$ cat src/rtl/serial_paralelo_rx_if.sv
// Lane-side signal bundle of the per-lane receive deserializer.
// The deserializer takes the slave view; whatever feeds the serial bit takes the master view.
interface serial_paralelo_rx_if;
  logic       data_in;
  logic [7:0] data_out;
  logic       valid_out;
  logic       byte_strb;
  logic       active;
  logic [3:0] com_cnt;

  modport master (
    output data_in,
    input  data_out, valid_out, byte_strb, active, com_cnt
  );

  modport slave (
    input  data_in,
    output data_out, valid_out, byte_strb, active, com_cnt
  );
endinterface

$ cat src/rtl/serial_paralelo_rx.sv
// Per-lane receive deserializer: hunts for COM-aligned bytes, declares lock after
// COM_LOCK periodic COMs, then emits every non-COM byte on its boundary.
module serial_paralelo_rx #(
  parameter logic [7:0] COM      = 8'hBC,
  parameter int         COM_LOCK = 4
) (
  input logic             clk,
  input logic             reset,
  serial_paralelo_rx_if.slave bus
);

  typedef enum logic [1:0] {SEARCH, ALIGN, LOCKED} state_t;

  localparam logic [3:0] LOCK_CNT = 4'(COM_LOCK);

  state_t     state, state_n;
  logic [7:0] sr;
  logic [2:0] bit_cnt, bit_cnt_n;
  logic [3:0] com_cnt, com_cnt_n;
  logic [7:0] data_out, data_out_n;
  logic       valid_out, valid_out_n;
  logic       byte_strb, byte_strb_n;
  logic       active, active_n;
  logic [7:0] nxt;
  logic [3:0] com_inc;

  // nxt is the byte that will sit in the shift register after this edge
  assign nxt     = {sr[6:0], bus.data_in};
  assign com_inc = com_cnt + 4'd1;

  always_ff @(posedge clk or posedge reset) begin
    if (reset) begin
      state     <= SEARCH;
      sr        <= 8'h00;
      bit_cnt   <= 3'd0;
      com_cnt   <= 4'd0;
      data_out  <= 8'h00;
      valid_out <= 1'b0;
      byte_strb <= 1'b0;
      active    <= 1'b0;
    end else begin
      state     <= state_n;
      sr        <= nxt;
      bit_cnt   <= bit_cnt_n;
      com_cnt   <= com_cnt_n;
      data_out  <= data_out_n;
      valid_out <= valid_out_n;
      byte_strb <= byte_strb_n;
      active    <= active_n;
    end
  end

  always_comb begin
    state_n     = state;
    bit_cnt_n   = bit_cnt + 3'd1;
    com_cnt_n   = com_cnt;
    data_out_n  = data_out;
    valid_out_n = valid_out;
    byte_strb_n = 1'b0;
    active_n    = active;

    unique case (state)
      SEARCH: begin
        if (nxt == COM) begin
          state_n   = ALIGN;
          com_cnt_n = 4'd1;
          bit_cnt_n = 3'd0;
        end
      end

      // A non-COM byte on an aligned boundary drops back to hunting on the next clock
      ALIGN: begin
        if (bit_cnt == 3'd7) begin
          if (nxt == COM) begin
            if (com_inc == LOCK_CNT) begin
              state_n   = LOCKED;
              active_n  = 1'b1;
              com_cnt_n = LOCK_CNT;
            end else begin
              com_cnt_n = com_inc;
            end
          end else begin
            state_n   = SEARCH;
            com_cnt_n = 4'd0;
          end
        end
      end

      LOCKED: begin
        if (bit_cnt == 3'd7) begin
          byte_strb_n = 1'b1;
          if (nxt != COM) begin
            data_out_n  = nxt;
            valid_out_n = 1'b1;
          end else begin
            valid_out_n = 1'b0;
          end
        end
      end

      default: state_n = SEARCH;
    endcase
  end

  assign bus.data_out  = data_out;
  assign bus.valid_out = valid_out;
  assign bus.byte_strb = byte_strb;
  assign bus.active    = active;
  assign bus.com_cnt   = com_cnt;

endmodule
$ cat src/flat_wrapper.sv
// flat-port wrapper written by rule: the top's interface ports become plain ports
module serial_paralelo_rx_flat 
#(
  parameter logic [7:0] COM      = 8'hBC,
  parameter int         COM_LOCK = 4
)
  (clk, reset, bus_data_in, bus_data_out, bus_valid_out, bus_byte_strb, bus_active, bus_com_cnt);
  serial_paralelo_rx_if bus_i ();
  input logic clk;
  input logic reset;
  input wire logic [$bits(bus_i.data_in)-1:0] bus_data_in;
  output wire logic [$bits(bus_i.data_out)-1:0] bus_data_out;
  output wire logic [$bits(bus_i.valid_out)-1:0] bus_valid_out;
  output wire logic [$bits(bus_i.byte_strb)-1:0] bus_byte_strb;
  output wire logic [$bits(bus_i.active)-1:0] bus_active;
  output wire logic [$bits(bus_i.com_cnt)-1:0] bus_com_cnt;
  assign bus_i.data_in = bus_data_in;
  assign bus_data_out = bus_i.data_out;
  assign bus_valid_out = bus_i.valid_out;
  assign bus_byte_strb = bus_i.byte_strb;
  assign bus_active = bus_i.active;
  assign bus_com_cnt = bus_i.com_cnt;
  serial_paralelo_rx #(.COM(COM), .COM_LOCK(COM_LOCK)) u_core (.clk(clk), .reset(reset), .bus(bus_i));
endmodule
$ cat config.mk
export PLATFORM = asap7
export DESIGN_NAME = serial_paralelo_rx_flat
export DESIGN_NICKNAME = d
export VERILOG_FILES = /design/src/rtl/serial_paralelo_rx_if.sv /design/src/rtl/serial_paralelo_rx.sv /design/src/flat_wrapper.sv
export SDC_FILE = /design/constraint.sdc
export NUM_CORES = 1
export LEC_CHECK = 0
export ABC_AREA = 1
export BUFFER_PORTS_ARGS = -buffer_cell BUFx2_ASAP7_75t_R
export CAP_MARGIN = 20
export CORE_MARGIN = 2
export CORE_UTILIZATION = 52
export CORNER = TC
export CTS_CLUSTER_SIZE = 16
export DETAILED_ROUTE_END_ITERATION = 8
export MAX_ROUTING_LAYER = M5
export PLACE_DENSITY = 0.82
export RECOVER_POWER = 100
export SLEW_MARGIN = 20
export SYNTH_ARGS = -nofsm -noshare
export SYNTH_HDL_FRONTEND = slang
export SYNTH_SLANG_ARGS = --single-unit
$ cat constraint.sdc
# times in ps, capacitances in fF
create_clock -name clk -period 235 [get_ports clk]
set_clock_uncertainty 10 [all_clocks]
set_input_delay 35.25 -clock clk [delete_from_list [all_inputs] [get_ports clk]]
set_output_delay 35.25 -clock clk [all_outputs]
set_load 2 [all_outputs]
* After elaboration in Yosys (flattened, before gate mapping)
Index checks and enable logic that the tools add are counted.
** Storage, ports and cells
- Word-level logic and storage cells :: 42
- Output and inout port bits :: 15
- Input port bits :: 3
- Register bits :: 27
** Cells by class
- Mux-type cells :: 15
- Reductions and logical operators :: 7
- Add/sub/neg operators :: 2
- Equality and inequality tests :: 9
- Bitwise logic cells :: 1
** Operator list (count)
- two-way mux 4 bit :: 4
- == test 8 bit, second input constant :: 1
- two-way mux 2 bit :: 4
- inequality test 8 bit, second input constant :: 1
- one-hot mux 4 bit (2 select lines) :: 1
- AND reduction 4 bit :: 2
- two-way mux 3 bit :: 2
- one-hot mux 2 bit (3 select lines) :: 1
- AND reduction 3 bit :: 2
- adder 4 x 1 -> 4 bit, second input constant :: 1
- == test 4 x 3 -> 1 bit, second input constant :: 1
- inequality test 2 x 1 -> 1 bit, second input constant :: 2
- adder 3 x 1 -> 3 bit, second input constant :: 1
- == test 3 bit, second input constant :: 1
- two-way mux 1 bit :: 3
- inequality test 3 bit, second input constant :: 1
- == test 2 x 1 -> 1 bit, second input constant :: 1
- == test 2 bit, second input constant :: 1
- zero test 2 bit :: 1
- AND reduction 2 bit :: 1
- nonzero test 2 bit :: 1
- inverter 1 bit :: 1

* Logic depth before layout (Yosys ltp)
Gate-level depths: netlist (run 1).
- Word-level depth :: 6
- Gate-level depth with buffers :: 8

* Worst setup path after synthesis (run 1)
Ideal clock, no wire load.
- Path type :: register -> register
- Start point :: reg u_core.bit_cnt[1]
- End point :: reg u_core.com_cnt[1], in the netlist u_core.bus.com_cnt[1]
- Clock period less this slack :: 244.5 ps
- Required time :: 197.4 ps
- Data arrival time :: 206.9 ps
- Setup slack :: -9.5 ps
- Stages on the path, launching flop included :: 7
- Setup time :: 27.6 ps
- Cells stage by stage :: DFFASRHQNx1 NOR2x2 NAND2x1 NOR2x1 AOI21x1 NAND2x1 OAI21x1
** On the way
- Word-level cells in the longest chain between the ends :: 3
** Ends and longest elaborated chain
- from (decl) :: RTL line serial_paralelo_rx.sv:18 : logic [2:0] bit_cnt, bit_cnt_n;
- from (signal assigned) :: RTL line serial_paralelo_rx.sv:44 : bit_cnt <= bit_cnt_n;
- == test 3 bit :: RTL line serial_paralelo_rx.sv:73 : if (bit_cnt == 3'd7) begin
- inequality test 2 x 1 -> 1 bit (no source line)
- AND reduction 3 bit (no source line)
- to (signal assigned) :: RTL line serial_paralelo_rx.sv:45 : com_cnt <= com_cnt_n;
- to (decl) :: RTL line serial_paralelo_rx.sv:19 : logic [3:0] com_cnt, com_cnt_n;
Every way passes these cells.
A chain may end at the register's enable or synchronous reset.

* Worst setup path in the final report (run 1)
- Start point :: reg u_core.state[0]
- End point :: reg u_core.data_out[4], in the netlist u_core.bus.data_out[4]
** On the way
- Word-level cells in the longest chain between the ends :: 2
** Ends and longest elaborated chain
- from (decl) :: RTL line serial_paralelo_rx.sv:16 : state_t state, state_n;
- from (signal assigned) :: RTL line serial_paralelo_rx.sv:42 : state <= state_n;
- == test 2 bit :: RTL line serial_paralelo_rx.sv:62 : unique case (state)
- AND reduction 3 bit (no source line)
- to (signal assigned) :: RTL line serial_paralelo_rx.sv:46 : data_out <= data_out_n;
- to (decl) :: RTL line serial_paralelo_rx.sv:20 : logic [7:0] data_out, data_out_n;
Every way passes these cells.

==> results of run 1 <==
area by class of cell:
cell class                      instances  area share, %
Timing Repair Buffer                   52           15.7
Sequential cell                        27           38.2
Tap cell                               44           4.79
Tie cell                               27           4.40
Multi-Input combinational cell         75           31.3
Inverter                               27           4.62
Clock buffer                            4           1.09
layer usage:
layer  vias to the layer above  global-route usage, %  wire length [um]
M1                         528                      -                 -
M2                         699                   8.75               123
M3                          54                   9.40               184
M4                          14                   1.00                20
M5                           0                   1.81                13
M6                           0                      -                 0
M7                           -                      -                 0
synth_stat cells:
| library cell | count | share of area [%] |
|---|---|---|
| DFFASRHQNx1_ASAP7_75t_R | 27 | 52 |
| INVx1_ASAP7_75t_R | 25 | 5.5 |
| NAND2x1_ASAP7_75t_R | 21 | 9.3 |
| OA21x2_ASAP7_75t_R | 8 | 4.1 |
| OAI21x1_ASAP7_75t_R | 8 | 4.7 |
| NOR2x1_ASAP7_75t_R | 7 | 3.1 |
| AND2x2_ASAP7_75t_R | 6 | 2.6 |
| NOR2x2_ASAP7_75t_R | 4 | 2.9 |
| AO21x1_ASAP7_75t_R | 3 | 1.3 |
| AOI21x1_ASAP7_75t_R | 3 | 1.8 |
| NAND2x2_ASAP7_75t_R | 3 | 2.2 |
| XOR2x2_ASAP7_75t_R | 3 | 2.4 |
| AND2x4_ASAP7_75t_R | 2 | 1.5 |
| AND3x1_ASAP7_75t_R | 2 | 0.88 |
| NOR3x1_ASAP7_75t_R | 2 | 1.6 |
| AO31x2_ASAP7_75t_R | 1 | 1.2 |
| AOI211x1_ASAP7_75t_R | 1 | 0.88 |
| BUFx12f_ASAP7_75t_R | 1 | 1.3 |
| INVx2_ASAP7_75t_R | 1 | 0.29 |
| INVx4_ASAP7_75t_R | 1 | 0.44 |
| TIEHIx1_ASAP7_75t_R | 1 | 0.22 |
cell families after synthesis:
kind of cell | count (synthesis)
other | 1
DFF | 27
xor gates and xnor gates | 3
AOI/OAI and AO/OA | 24
buffers and inverters | 28
and+or+nand+nor | 47
power groups by stage:
stage	clock [mW]	sequential [mW]	combinational [mW]
2_1_floorplan	0	0.122	0.0482
3_3_place_gp	0	0.120	0.0752
3_5_place_dp	0	0.120	0.0768
4_1_cts	0.0573	0.116	0.0788
5_1_grt	0.0611	0.117	0.103
6_report	0.0562	0.116	0.0979
worst max-delay path by stage:
stage / startpoint / to / slack [ps]
6_report: u_core.state[0]$_DFFE_PP0P_ / u_core.bus.data_out[4]$_DFFE_PP0P_ / 0.08
5_1_grt: u_core.state[0]$_DFFE_PP0P_ / u_core.bus.data_out[1]$_DFFE_PP0P_ / -6
4_1_cts: u_core.state[0]$_DFFE_PP0P_ / u_core.bus.data_out[1]$_DFFE_PP0P_ / -0.8
3_5_place_dp: u_core.sr[0]$_DFF_PP0_ / u_core.bit_cnt[2]$_DFF_PP0_ / -3
3_3_place_gp: u_core.sr[0]$_DFF_PP0_ / u_core.bit_cnt[2]$_DFF_PP0_ / 1
2_1_floorplan: u_core.sr[5]$_DFF_PP0_ / u_core.bus.com_cnt[2]$_DFFE_PP0P_ / -7
flip-flops by register name, indices dropped and copies added (netlist names):
signal and cells:
u_core.bus.data_out 8, u_core.sr 7, u_core.bus.com_cnt 4, u_core.bit_cnt 3
u_core.state 2, u_core.bus.active 1, u_core.bus.byte_strb 1, u_core.bus.valid_out 1
worst max-delay path, stage by stage (launching register included):
cell                     delay [ps]
DFFASRHQNx1_ASAP7_75t_R          81
INVx4_ASAP7_75t_R                20
NOR2x2_ASAP7_75t_R               14
AND2x4_ASAP7_75t_R               27
AND2x6_ASAP7_75t_R               30
NAND2x1_ASAP7_75t_R              13
OA21x2_ASAP7_75t_R               22
what timing repair did:
action / in CTS / in global routing
gates cloned: 1 / 0
endpoints found under the hold margin: 28 / 0
resized for setup: 2 / 2
pin swaps: 1 / 4
hold buffers: 2 / 0
setup buffers: 1 / 10
setup endpoints to repair: 10 / 14
==> load_flow_metrics.sql, run 1 <==
INSERT INTO impl_metrics (metric_group, metric, value, unit) VALUES
('pwr', 'leakagePower', '22.3', 'nW'),
('cells_and_area', 'final_nets', '216', ''),
('clocking', 'cts_buffer_depth', '2', ''),
('clocking', 'tritoncts', 'done', ''),
('timing', 'fin_worst_hold_slack', '8.44', 'ps'),
('timing', 'unrepaired_setup_endpoints_after_global_routing', 'yes', ''),
('cells_and_area', 'register_area', '10.2', 'sq um'),
('outcome', 'run_status', 'complete, no violations', ''),
('floorplanning', 'io_pins', '18', ''),
('min_path', 'worstHoldPathCells', '3', ''),
('floorplanning', 'floorplan.die.height', '10.2', 'um'),
('synth', 'synth.yosys.warnings', '1', ''),
('timing', 'setup_viol', '0', ''),
('synth', 'synthXorXnorAreaFrac', '2.43', '%'),
('synth', 'synth-seq-area-share', '51.7', '%'),
('routing', 'tritonroute_pass_1_iters', '3', ''),
('pwr', 'vdd_ir_drop_max', '0.00419', 'V'),
('critical_path', 'r2r_cells', '6', ''),
('placement', 'postPlaceCellArea', '25.3', 'sq um'),
('synth', 'synth-seq-cells', '27', ''),
('placement', 'detailed_place_hpwl', '265', 'um'),
('cells_and_area', 'synthToLayoutAreaGrowth', '35.3', '%'),
('placement', 'place.gp.congestion', '0.535', ''),
('cells_and_area', 'post_route_cells_drive_above_1_share', '42.0', '%'),
('timing', 'slew_viol_final', '0', ''),
('grt', 'gr-total-overflow', '0', ''),
('critical_path', 'worstSetupStartpointType', 'register', ''),
('synth', 'ys_types', '21', ''),
('pwr', 'post-layout-total-power', '270', 'uW'),
('grt', 'track_usage', '5.65', '%'),
('placement', 'dpl.cell_count', '238', ''),
('synth', 'synth_fa_ha_area_share', '0', '%'),
('clocking', 'clkTransAtPathRegs', '44', 'ps'),
('routing', 'first_iter_violations', '26', ''),
('synth', 'synthSimpleGateAreaFrac', '24.1', '%'),
('grt', 'grt_pass1_vias', '1236', ''),
('clocking', 'cts_sinks', '27', ''),
('critical_path', 'setup.worst_path.end_class', 'register', ''),
('critical_path', 'r2r-end', 'u_core.bus.data_out[4]$_DFFE_PP0P_', ''),
('pwr', 'comb_power_share', '36.3', '%'),
('clocking', 'htree_num_levels', '1', ''),
('synth', 'synth_compound_gate_area_share', '14.0', '%'),
('cells_and_area', 'multi_input_comb_area', '8.38', 'sq um'),
('timing', 'postLayoutSetupSlackWorst', '0.0822', 'ps'),
('routing', 'ant_nets', '0', ''),
('timing', 'worst-slew-pin-transition', '117', 'ps'),
('critical_path', 'critical_path.reg2reg.startpoint', 'u_core.state[0]$_DFFE_PP0P_', ''),
('pwr', 'sequentialPowerShare', '43.0', '%'),
('cells_and_area', 'layout.cells.non_filler', '256', ''),
('routing', 'totalWireLength', '342', 'um'),
('critical_path', 'worst-path-max-fanout', '8', ''),
('timing', 'final_period_minus_worst_setup_slack', '235', 'ps'),
('min_path', 'worstHoldPathType', 'in -> reg', ''),
('floorplanning', 'floorplan.core_area', '36.2', 'sq um'),
('placement', 'detailedPlace.worstSlack', '-2.81', 'ps'),
('clocking', 'clk_latency', '51', 'ps'),
('critical_path', 'timing_worst_setup_path_type', 'reg -> reg', ''),
('clocking', 'clk_root_buffer_cell', 'BUFx2_ASAP7_75t_R', ''),
('synth', 'postSynthAreaPerCell', '0.152', 'sq um'),
('grt', 'grt_start_max_net_pins', '28', ''),
('critical_path', 'cp.arrival', '261', 'ps'),
('routing', 'detailroute.via_count', '1295', ''),
('critical_path', 'timing.critical_path.required', '261', 'ps'),
('pwr', 'net_sw_power', '96.8', 'uW'),
('grt', 'wire_length_of_the_first_global_routing_pass', '559', 'um'),
('run', 'maxCapViolCount', '0', ''),
('critical_path', 'ff2ff_setup_slack', '0.08', 'ps'),
('pwr', 'clock_power_share', '20.8', '%'),
('synth', 'postSynthCellCount', '130', ''),
('floorplanning', 'floorplan.initialDensity', '54.7', '%'),
('timing', 'fin_crit_sh', '100', '%');
Note: power is estimated with default switching activity, not from simulation.
==> run 2, diff against run 1 <==
--- a/config.mk
+++ b/config.mk
@@ -5,16 +5,15 @@
 export SDC_FILE = /design/constraint.sdc
 export NUM_CORES = 1
 export LEC_CHECK = 0
-export ABC_AREA = 1
 export BUFFER_PORTS_ARGS = -buffer_cell BUFx2_ASAP7_75t_R
 export CAP_MARGIN = 20
 export CORE_MARGIN = 2
-export CORE_UTILIZATION = 52
+export CORE_UTILIZATION = 55
 export CORNER = TC
 export CTS_CLUSTER_SIZE = 16
 export DETAILED_ROUTE_END_ITERATION = 8
 export MAX_ROUTING_LAYER = M5
-export PLACE_DENSITY = 0.82
+export PLACE_DENSITY = 0.83
 export RECOVER_POWER = 100
 export SLEW_MARGIN = 20
 export SYNTH_ARGS = -nofsm -noshare
==> constraint.sdc (replaced) <==
# times in ps, capacitances in fF
create_clock -name clk -period 290 [get_ports clk]
set_clock_uncertainty 10 [all_clocks]
set_input_delay 43.5 -clock clk [delete_from_list [all_inputs] [get_ports clk]]
set_output_delay 43.5 -clock clk [all_outputs]
set_load 5 [all_outputs]
==> load_flow_metrics.sql, run 2 <==
INSERT INTO impl_metrics (metric_group, metric, value, unit) VALUES
('floorplanning', 'overall_die_area', '94.4', 'sq um'),
('critical_path', 'worstSetupStartpointType', 'register', ''),
('routing', 'ant_nets', '0', ''),
('routing', 'drt_drc_violations_left', '0', ''),
('routing', 'detailroute.via_count', '1173', ''),
('critical_path', 'timing.critical_path.required', '330', 'ps'),
('routing', 'detail_route.vias_per_cell', '5.72', ''),
('timing', 'unrepaired_setup_endpoints_after_global_routing', 'no', ''),
('cells_and_area', 'final_nets', '169', ''),
('synth', 'synth-seq-cells', '27', ''),
('timing', 'setup_viol', '0', ''),
('synth', 'postSynthAreaPerCell', '0.158', 'sq um'),
('floorplanning', 'floorplan.core_area', '30.3', 'sq um'),
('clocking', 'clk_latency', '53', 'ps'),
('clocking', 'cts_buffer_depth', '2', ''),
('timing', 'postLayoutSetupSlackWorst', '4.14', 'ps'),
('synth', 'synth_top_cells_by_area', 'DFFASRHQNx1_ASAP7_75t_R 57%, INVx1_ASAP7_75t_R 5.6%, OA21x2_ASAP7_75t_R 4.5%', ''),
('synth', 'portion_of_synthesized_cell_area_occupied_by_the_leading_cell_type', '56.9', '%'),
('placement', 'detailedPlace.worstSlack', '8.20', 'ps'),
('timing', 'relSlewSlack', '64.3', '%'),
('synth', 'postSynthCellCount', '114', ''),
('pwr', 'leakagePower', '15.2', 'nW'),
('timing', 'finalHoldViolations', '0', ''),
('grt', 'track_usage', '5.04', '%'),
('clocking', 'tritoncts', 'done', ''),
('run', 'maxCapViolCount', '0', ''),
('critical_path', 'setup.worst_path.end_class', 'register', ''),
('pwr', 'p_per_area', '6850', 'mW/mm^2'),
('cells_and_area', 'layout.cells.most_common_list', '27 x DFFASRHQNx1_ASAP7_75t_R, 27 x TIEHIx1_ASAP7_75t_R, 24 x INVx1_ASAP7_75t_R', ''),
('critical_path', 'worst-path-max-fanout', '7', ''),
('min_path', 'worstHoldPathType', 'in -> reg', ''),
('clocking', 'htree_num_levels', '1', ''),
('floorplanning', 'io_pins', '18', ''),
('timing', 'worst-slew-pin-transition', '114', 'ps'),
('grt', 'grt_pass1_vias', '1039', ''),
('cells_and_area', 'post-route-util', '72.8', '%'),
('critical_path', 'timing_worst_setup_path_type', 'reg -> reg', ''),
('cells_and_area', 'largest_reg_flops', '8', ''),
('grt', 'wire_length_of_the_first_global_routing_pass', '496', 'um'),
('cells_and_area', 'largest_register', 'u_core.bus.data_out', ''),
('routing', 'first_iter_violations', '21', ''),
('cells_and_area', 'synthToLayoutAreaGrowth', '22.8', '%'),
('routing', 'totalWireLength', '287', 'um'),
('cells_and_area', 'largestRegisters', 'u_core.bus.data_out x8, u_core.sr x7, u_core.bus.com_cnt x4', ''),
('synth', 'post_synth_instance_area', '18.0', 'sq um'),
('cells_and_area', 'post_route_cells_drive_above_1_share', '31.5', '%'),
('routing', 'routed_wl_per_cell', '1.40', 'um'),
('clocking', 'clk_root_buffer_cell', 'BUFx2_ASAP7_75t_R', ''),
('floorplanning', 'floorplan.initialDensity', '59.3', '%'),
('timing', 'setup_total_negative_slack', '0', 'ps'),
('synth', 'synth.most_common_cell', 'DFFASRHQNx1_ASAP7_75t_R', ''),
('placement', 'port_buffers', '17', ''),
('placement', 'place.gp.congestion', '0.566', ''),
('synth', 'yosys.area.top_type', 'DFFASRHQNx1_ASAP7_75t_R', ''),
('timing', 'slew_viol_final', '0', ''),
('placement', 'detailed_place_hpwl', '225', 'um'),
('floorplanning', 'dieWidth', '9.72', 'um'),
('synth', 'ys_async_sr_fraction', '100', '%'),
('grt', 'gr-total-overflow', '0', ''),
('synth', 'synth_commonest_cells', '27 x DFFASRHQNx1_ASAP7_75t_R, 23 x INVx1_ASAP7_75t_R, 9 x AO21x1_ASAP7_75t_R', ''),
('timing', 'fin_crit_sh', '98.6', '%'),
('outcome', 'run_status', 'complete, no violations', ''),
('synth', 'synth.yosys.warnings', '1', ''),
('pwr', 'vdd_ir_drop_max', '0.00537', 'V'),
('clocking', 'cts_buffers', '3', ''),
('floorplanning', 'floorplan.die.height', '9.72', 'um'),
('timing', 'fmax', '3.50', 'GHz'),
('synth', 'dominantRegCellSynth', 'DFFASRHQNx1_ASAP7_75t_R', ''),
('floorplanning', 'rows', '20', ''),
('cells_and_area', 'antenna-diode-count', '0', ''),
('routing', 'tritonroute_pass_1_iters', '2', ''),
('timing', 'final_period_minus_worst_setup_slack', '286', 'ps'),
('grt', 'grt_start_max_net_pins', '28', ''),
('clocking', 'cts_sinks', '27', ''),
('synth', 'ys_types', '26', ''),
('clocking', 'clkTransAtPathRegs', '47', 'ps'),
('synth', 'synth-seq-area-share', '56.9', '%'),
('critical_path', 'cp.arrival', '326', 'ps');
## run 2: cell types whose count changed in the layout (fill, tap and decap cells not counted), moves of 4 or more
cell | before | now
BUFx3_ASAP7_75t_R | 25 | 3
NOR2x2_ASAP7_75t_R | 4 | 0
BUFx2_ASAP7_75t_R | 30 | 23
NAND2x1_ASAP7_75t_R | 18 | 3
AO21x1_ASAP7_75t_R | 3 | 9
NAND2x2_ASAP7_75t_R | 6 | 1
OAI21x1_ASAP7_75t_R | 8 | 3
## run 2: repair_timing
action / CTS / global route
setup buffers: 0 / 0
endpoints found under the hold margin: 2 / 0
hold buffers: 2 / 0
gates resized for setup: 0 / 0
## run 2: worst paths after layout
check,start,endpoint,slack [ps],cells past startpoint
max,u_core.sr[1]$_DFF_PP0_,u_core.bus.com_cnt[2]$_DFFE_PP0P_,4,5
min,bus_data_in,u_core.sr[0]$_DFF_PP0_,10,3
max reg2reg,u_core.sr[1]$_DFF_PP0_,u_core.bus.com_cnt[2]$_DFFE_PP0P_,4,5
min reg2reg,u_core.sr[5]$_DFF_PP0_,u_core.sr[6]$_DFF_PP0_,41,1
max in group asynchronous,reset,u_core.bus.com_cnt[0]$_DFFE_PP0P_,224,3
min in group asynchronous,reset,u_core.bus.data_out[1]$_DFFE_PP0P_,14,3
## run 2: through the flow
stage | hold WS (ps) | instances | total power, mW | instance area, sq um
6_report | 9.94 | 205 | 0.151 | 22.1
5_1_grt | 7.99 | 205 | 0.156 | 22.1
2_1_floorplan | 23.1 | 140 | 0.103 | 19.1
3_3_place_gp | 41.5 | 199 | 0.108 | 21.7
4_1_cts | 4.41 | 205 | 0.152 | 22.1
3_5_place_dp | 42.0 | 199 | 0.108 | 21.7
## run 2: final cells by class
class	instances	area, sq um
fill	141	8.25
clock inverter	1	0.0875
clock buffer	3	0.219
inverter	24	1.05
tie	27	1.18
timing repair buffer	24	1.87
multi-input combinational	59	6.27
tap	40	1.17
sequential	27	10.2
## run 2: kinds of logic after synthesis
logic type / Yosys count / synth area share [%]
simple gates: 29 / 16.0
xor+xnor: 1 / 0.892
buf+inv: 27 / 7.95
other cells: 1 / 0.243
compound gates: 29 / 18.0
flops: 27 / 56.9
## run 2: critical path, cell delays in order (launching register included)
cell and delay [ps]:
DFFASRHQNx1_ASAP7_75t_R 71, OR4x1_ASAP7_75t_R 39, OR5x1_ASAP7_75t_R 65, BUFx6f_ASAP7_75t_R 30, OA211x2_ASAP7_75t_R 32, AO221x2_ASAP7_75t_R 36
## run 2: power breakdown
| group | switching [mW] | internal [mW] | leakage, nW |
|---|---|---|---|
| Sequential | 0.00164 | 0.0848 | 4.79 |
| Combinational | 0.0122 | 0.00632 | 10.1 |
| Clock | 0.0337 | 0.0125 | 0.307 |
| Total | 0.0475 | 0.104 | 15.2 |
## run 2: layer usage
metal	track usage, %	wire [um]
M7	-	0
M6	-	0
M5	1.56	10
M4	1.71	32
M3	6.80	136
M2	9.01	107
==> run 3, diff against run 2 <==
==> constraint.sdc (replaced) <==
# times in ps, capacitances in fF
create_clock -name clk -period 270 [get_ports clk]
set_clock_uncertainty 10 [all_clocks]
set_input_delay 40.5 -clock clk [delete_from_list [all_inputs] [get_ports clk]]
set_output_delay 40.5 -clock clk [all_outputs]
set_load 5 [all_outputs]
==> load_flow_metrics.sql, run 3 (synthesis results as in run 2) <==
INSERT INTO impl_metrics (metric_group, metric, value, unit) VALUES
('pwr', 'post-layout-total-power', '176', 'uW'),
('cells_and_area', 'synthToLayoutAreaGrowth', '27.7', '%'),
('grt', 'gr-total-overflow', '0', ''),
('placement', 'postPlaceCellArea', '22.1', 'sq um'),
('pwr', 'p_per_area', '7650', 'mW/mm^2'),
('timing', 'fmax', '3.60', 'GHz'),
('timing', 'worst-slew-pin-transition', '112', 'ps'),
('cells_and_area', 'antenna-diode-count', '0', ''),
('timing', 'final_period_minus_worst_setup_slack', '278', 'ps'),
('clocking', 'cts_buffers', '3', ''),
('cells_and_area', 'number_of_inserted_filler_cells_in_the_final_layout', '165', ''),
('critical_path', 'worstSetupStartpointType', 'register', ''),
('cells_and_area', 'largest_register', 'u_core.bus.data_out', ''),
('critical_path', 'worst-path-max-fanout', '6', ''),
('routing', 'routed_wl_per_cell', '1.55', 'um'),
('clocking', 'cts_sinks', '27', ''),
('routing', 'ant_nets', '0', ''),
('cells_and_area', 'largest_reg_flops', '8', ''),
('outcome', 'violations', 'negative setup slack', ''),
('cells_and_area', 'largestRegisters', 'u_core.bus.data_out x8, u_core.sr x7, u_core.bus.com_cnt x4', ''),
('grt', 'grt_start_max_net_pins', '28', ''),
('timing', 'setup_viol', '4', ''),
('floorplanning', 'floorplan.die.height', '9.72', 'um'),
('critical_path', 'cp.arrival', '318', 'ps'),
('floorplanning', 'floorplan.initialDensity', '59.3', '%'),
('timing', 'unrepaired_setup_endpoints_after_global_routing', 'yes', ''),
('floorplanning', 'rows', '20', ''),
('cells_and_area', 'post_route_cells_drive_above_1_share', '35.1', '%'),
('placement', 'place.gp.congestion', '0.556', ''),
('floorplanning', 'floorplan.core_area', '30.3', 'sq um'),
('timing', 'fin_worst_hold_slack', '8.48', 'ps'),
('clocking', 'clk_root_buffer_cell', 'BUFx2_ASAP7_75t_R', ''),
('grt', 'track_usage', '5.42', '%'),
('floorplanning', 'io_pins', '18', ''),
('clocking', 'tritoncts', 'done', ''),
('critical_path', 'timing.critical_path.required', '311', 'ps'),
('timing', 'slew_viol_final', '0', ''),
('cells_and_area', 'post-route-util', '75.7', '%'),
('min_path', 'worstHoldPathType', 'in -> reg', ''),
('routing', 'totalWireLength', '326', 'um'),
('critical_path', 'setup.worst_path.end_class', 'register', ''),
('clocking', 'clkTransAtPathRegs', '45', 'ps'),
('clocking', 'cts_buffer_depth', '2', ''),
('timing', 'setup_total_negative_slack', '-23.6', 'ps'),
('routing', 'drt_drc_violations_left', '0', ''),
('cells_and_area', 'layout.cells.non_filler', '211', ''),
('routing', 'detail_route.vias_per_cell', '5.75', ''),
('grt', 'grt_pass1_vias', '1191', ''),
('cells_and_area', 'design_area', '22.9', 'sq um'),
('cells_and_area', 'layout.cells.most_common_list', '27 x DFFASRHQNx1_ASAP7_75t_R, 27 x TIEHIx1_ASAP7_75t_R, 24 x INVx1_ASAP7_75t_R, 24 x BUFx2_ASAP7_75t_R, 9 x AO21x1_ASAP7_75t_R', ''),
('floorplanning', 'overall_die_area', '94.4', 'sq um'),
('routing', 'first_iter_violations', '40', ''),
('placement', 'detailed_place_hpwl', '259', 'um'),
('outcome', 'run_status', 'finished, violations left', ''),
('timing', 'finalHoldViolations', '0', ''),
('cells_and_area', 'final_nets', '175', ''),
('placement', 'dpl.cell_count', '203', ''),
('pwr', 'vdd_ir_drop_max', '0.00540', 'V'),
('routing', 'tritonroute_pass_1_iters', '3', ''),
('clocking', 'htree_num_levels', '1', ''),
('timing', 'relSlewSlack', '65.0', '%'),
('run', 'maxCapViolCount', '0', ''),
('clocking', 'clk_latency', '52', 'ps'),
('placement', 'detailedPlace.worstSlack', '-10.3', 'ps'),
('timing', 'postLayoutSetupSlackWorst', '-7.65', 'ps'),
('timing', 'fin_crit_sh', '103', '%'),
('pwr', 'leakagePower', '17.2', 'nW'),
('floorplanning', 'dieWidth', '9.72', 'um'),
('grt', 'wire_length_of_the_first_global_routing_pass', '529', 'um'),
('placement', 'port_buffers', '17', ''),
('critical_path', 'timing_worst_setup_path_type', 'reg -> reg', ''),
('routing', 'detailroute.via_count', '1213', '');
==> run 3: layer usage <==
| metal | track usage [%] | vias to the layer above | routed length, um |
|---|---|---|---|
| M3 | 8.30 | 81 | 171 |
| M5 | 1.43 | 0 | 11 |
| M4 | 1.58 | 14 | 28 |
| M6 | - | 0 | 0 |
| M1 | - | 458 | - |
| M2 | 8.97 | 660 | 116 |
| M7 | - | - | 0 |
==> run 3: worst max-delay path, stage by stage (launching register included) <==
cell,delay [ps]
DFFASRHQNx1_ASAP7_75t_R,72
OR4x1_ASAP7_75t_R,40
OR5x1_ASAP7_75t_R,56
BUFx6f_ASAP7_75t_R,31
OA211x2_ASAP7_75t_R,32
AO221x2_ASAP7_75t_R,35
==> run 3: layout make-up <==
cell class / count / area [sq um] / share of cell area, %
Sequential cell: 27 / 10.2 / 44.6
Clock buffer: 4 / 0.423 / 1.84
Multi-Input combinational cell: 59 / 6.34 / 27.6
Inverter: 24 / 1.05 / 4.57
Tap cell: 40 / 1.17 / 5.08
Tie cell: 27 / 1.18 / 5.15
Timing Repair Buffer: 30 / 2.55 / 11.1
==> run 3: what timing repair did <==
| action | in CTS | in global routing |
|---|---|---|
| setup buffers | 2 | 0 |
| gates resized for setup | 1 | 2 |
| pin swaps | 3 | 4 |
| setup endpoints to repair | 12 | 17 |
| endpoints found under the hold margin | 2 | 0 |
| hold buffers | 2 | 0 |
==> run 3: final timing paths <==
path | from | endpoint | slack [ps] | cells after the start
setup / recovery | u_core.sr[1]$_DFF_PP0_ | u_core.bus.com_cnt[1]$_DFFE_PP0P_ | -8 | 5
hold / removal | bus_data_in | u_core.sr[0]$_DFF_PP0_ | 8 | 3
setup reg to reg | u_core.sr[1]$_DFF_PP0_ | u_core.bus.com_cnt[1]$_DFFE_PP0P_ | -8 | 5
hold reg to reg | u_core.sr[5]$_DFF_PP0_ | u_core.sr[6]$_DFF_PP0_ | 41 | 1
max in group asynchronous | reset | u_core.sr[5]$_DFF_PP0_ | 210 | 3
min in group asynchronous | reset | u_core.sr[0]$_DFF_PP0_ | 12 | 3
==> run 3: where the power goes <==
part	total [mW]	internal (mW)	leakage (nW)	switching [mW]
logic	0.0204	0.00703	11.9	0.0134
clock network	0.0623	0.0271	0.512	0.0352
registers	0.0929	0.0911	4.79	0.00181
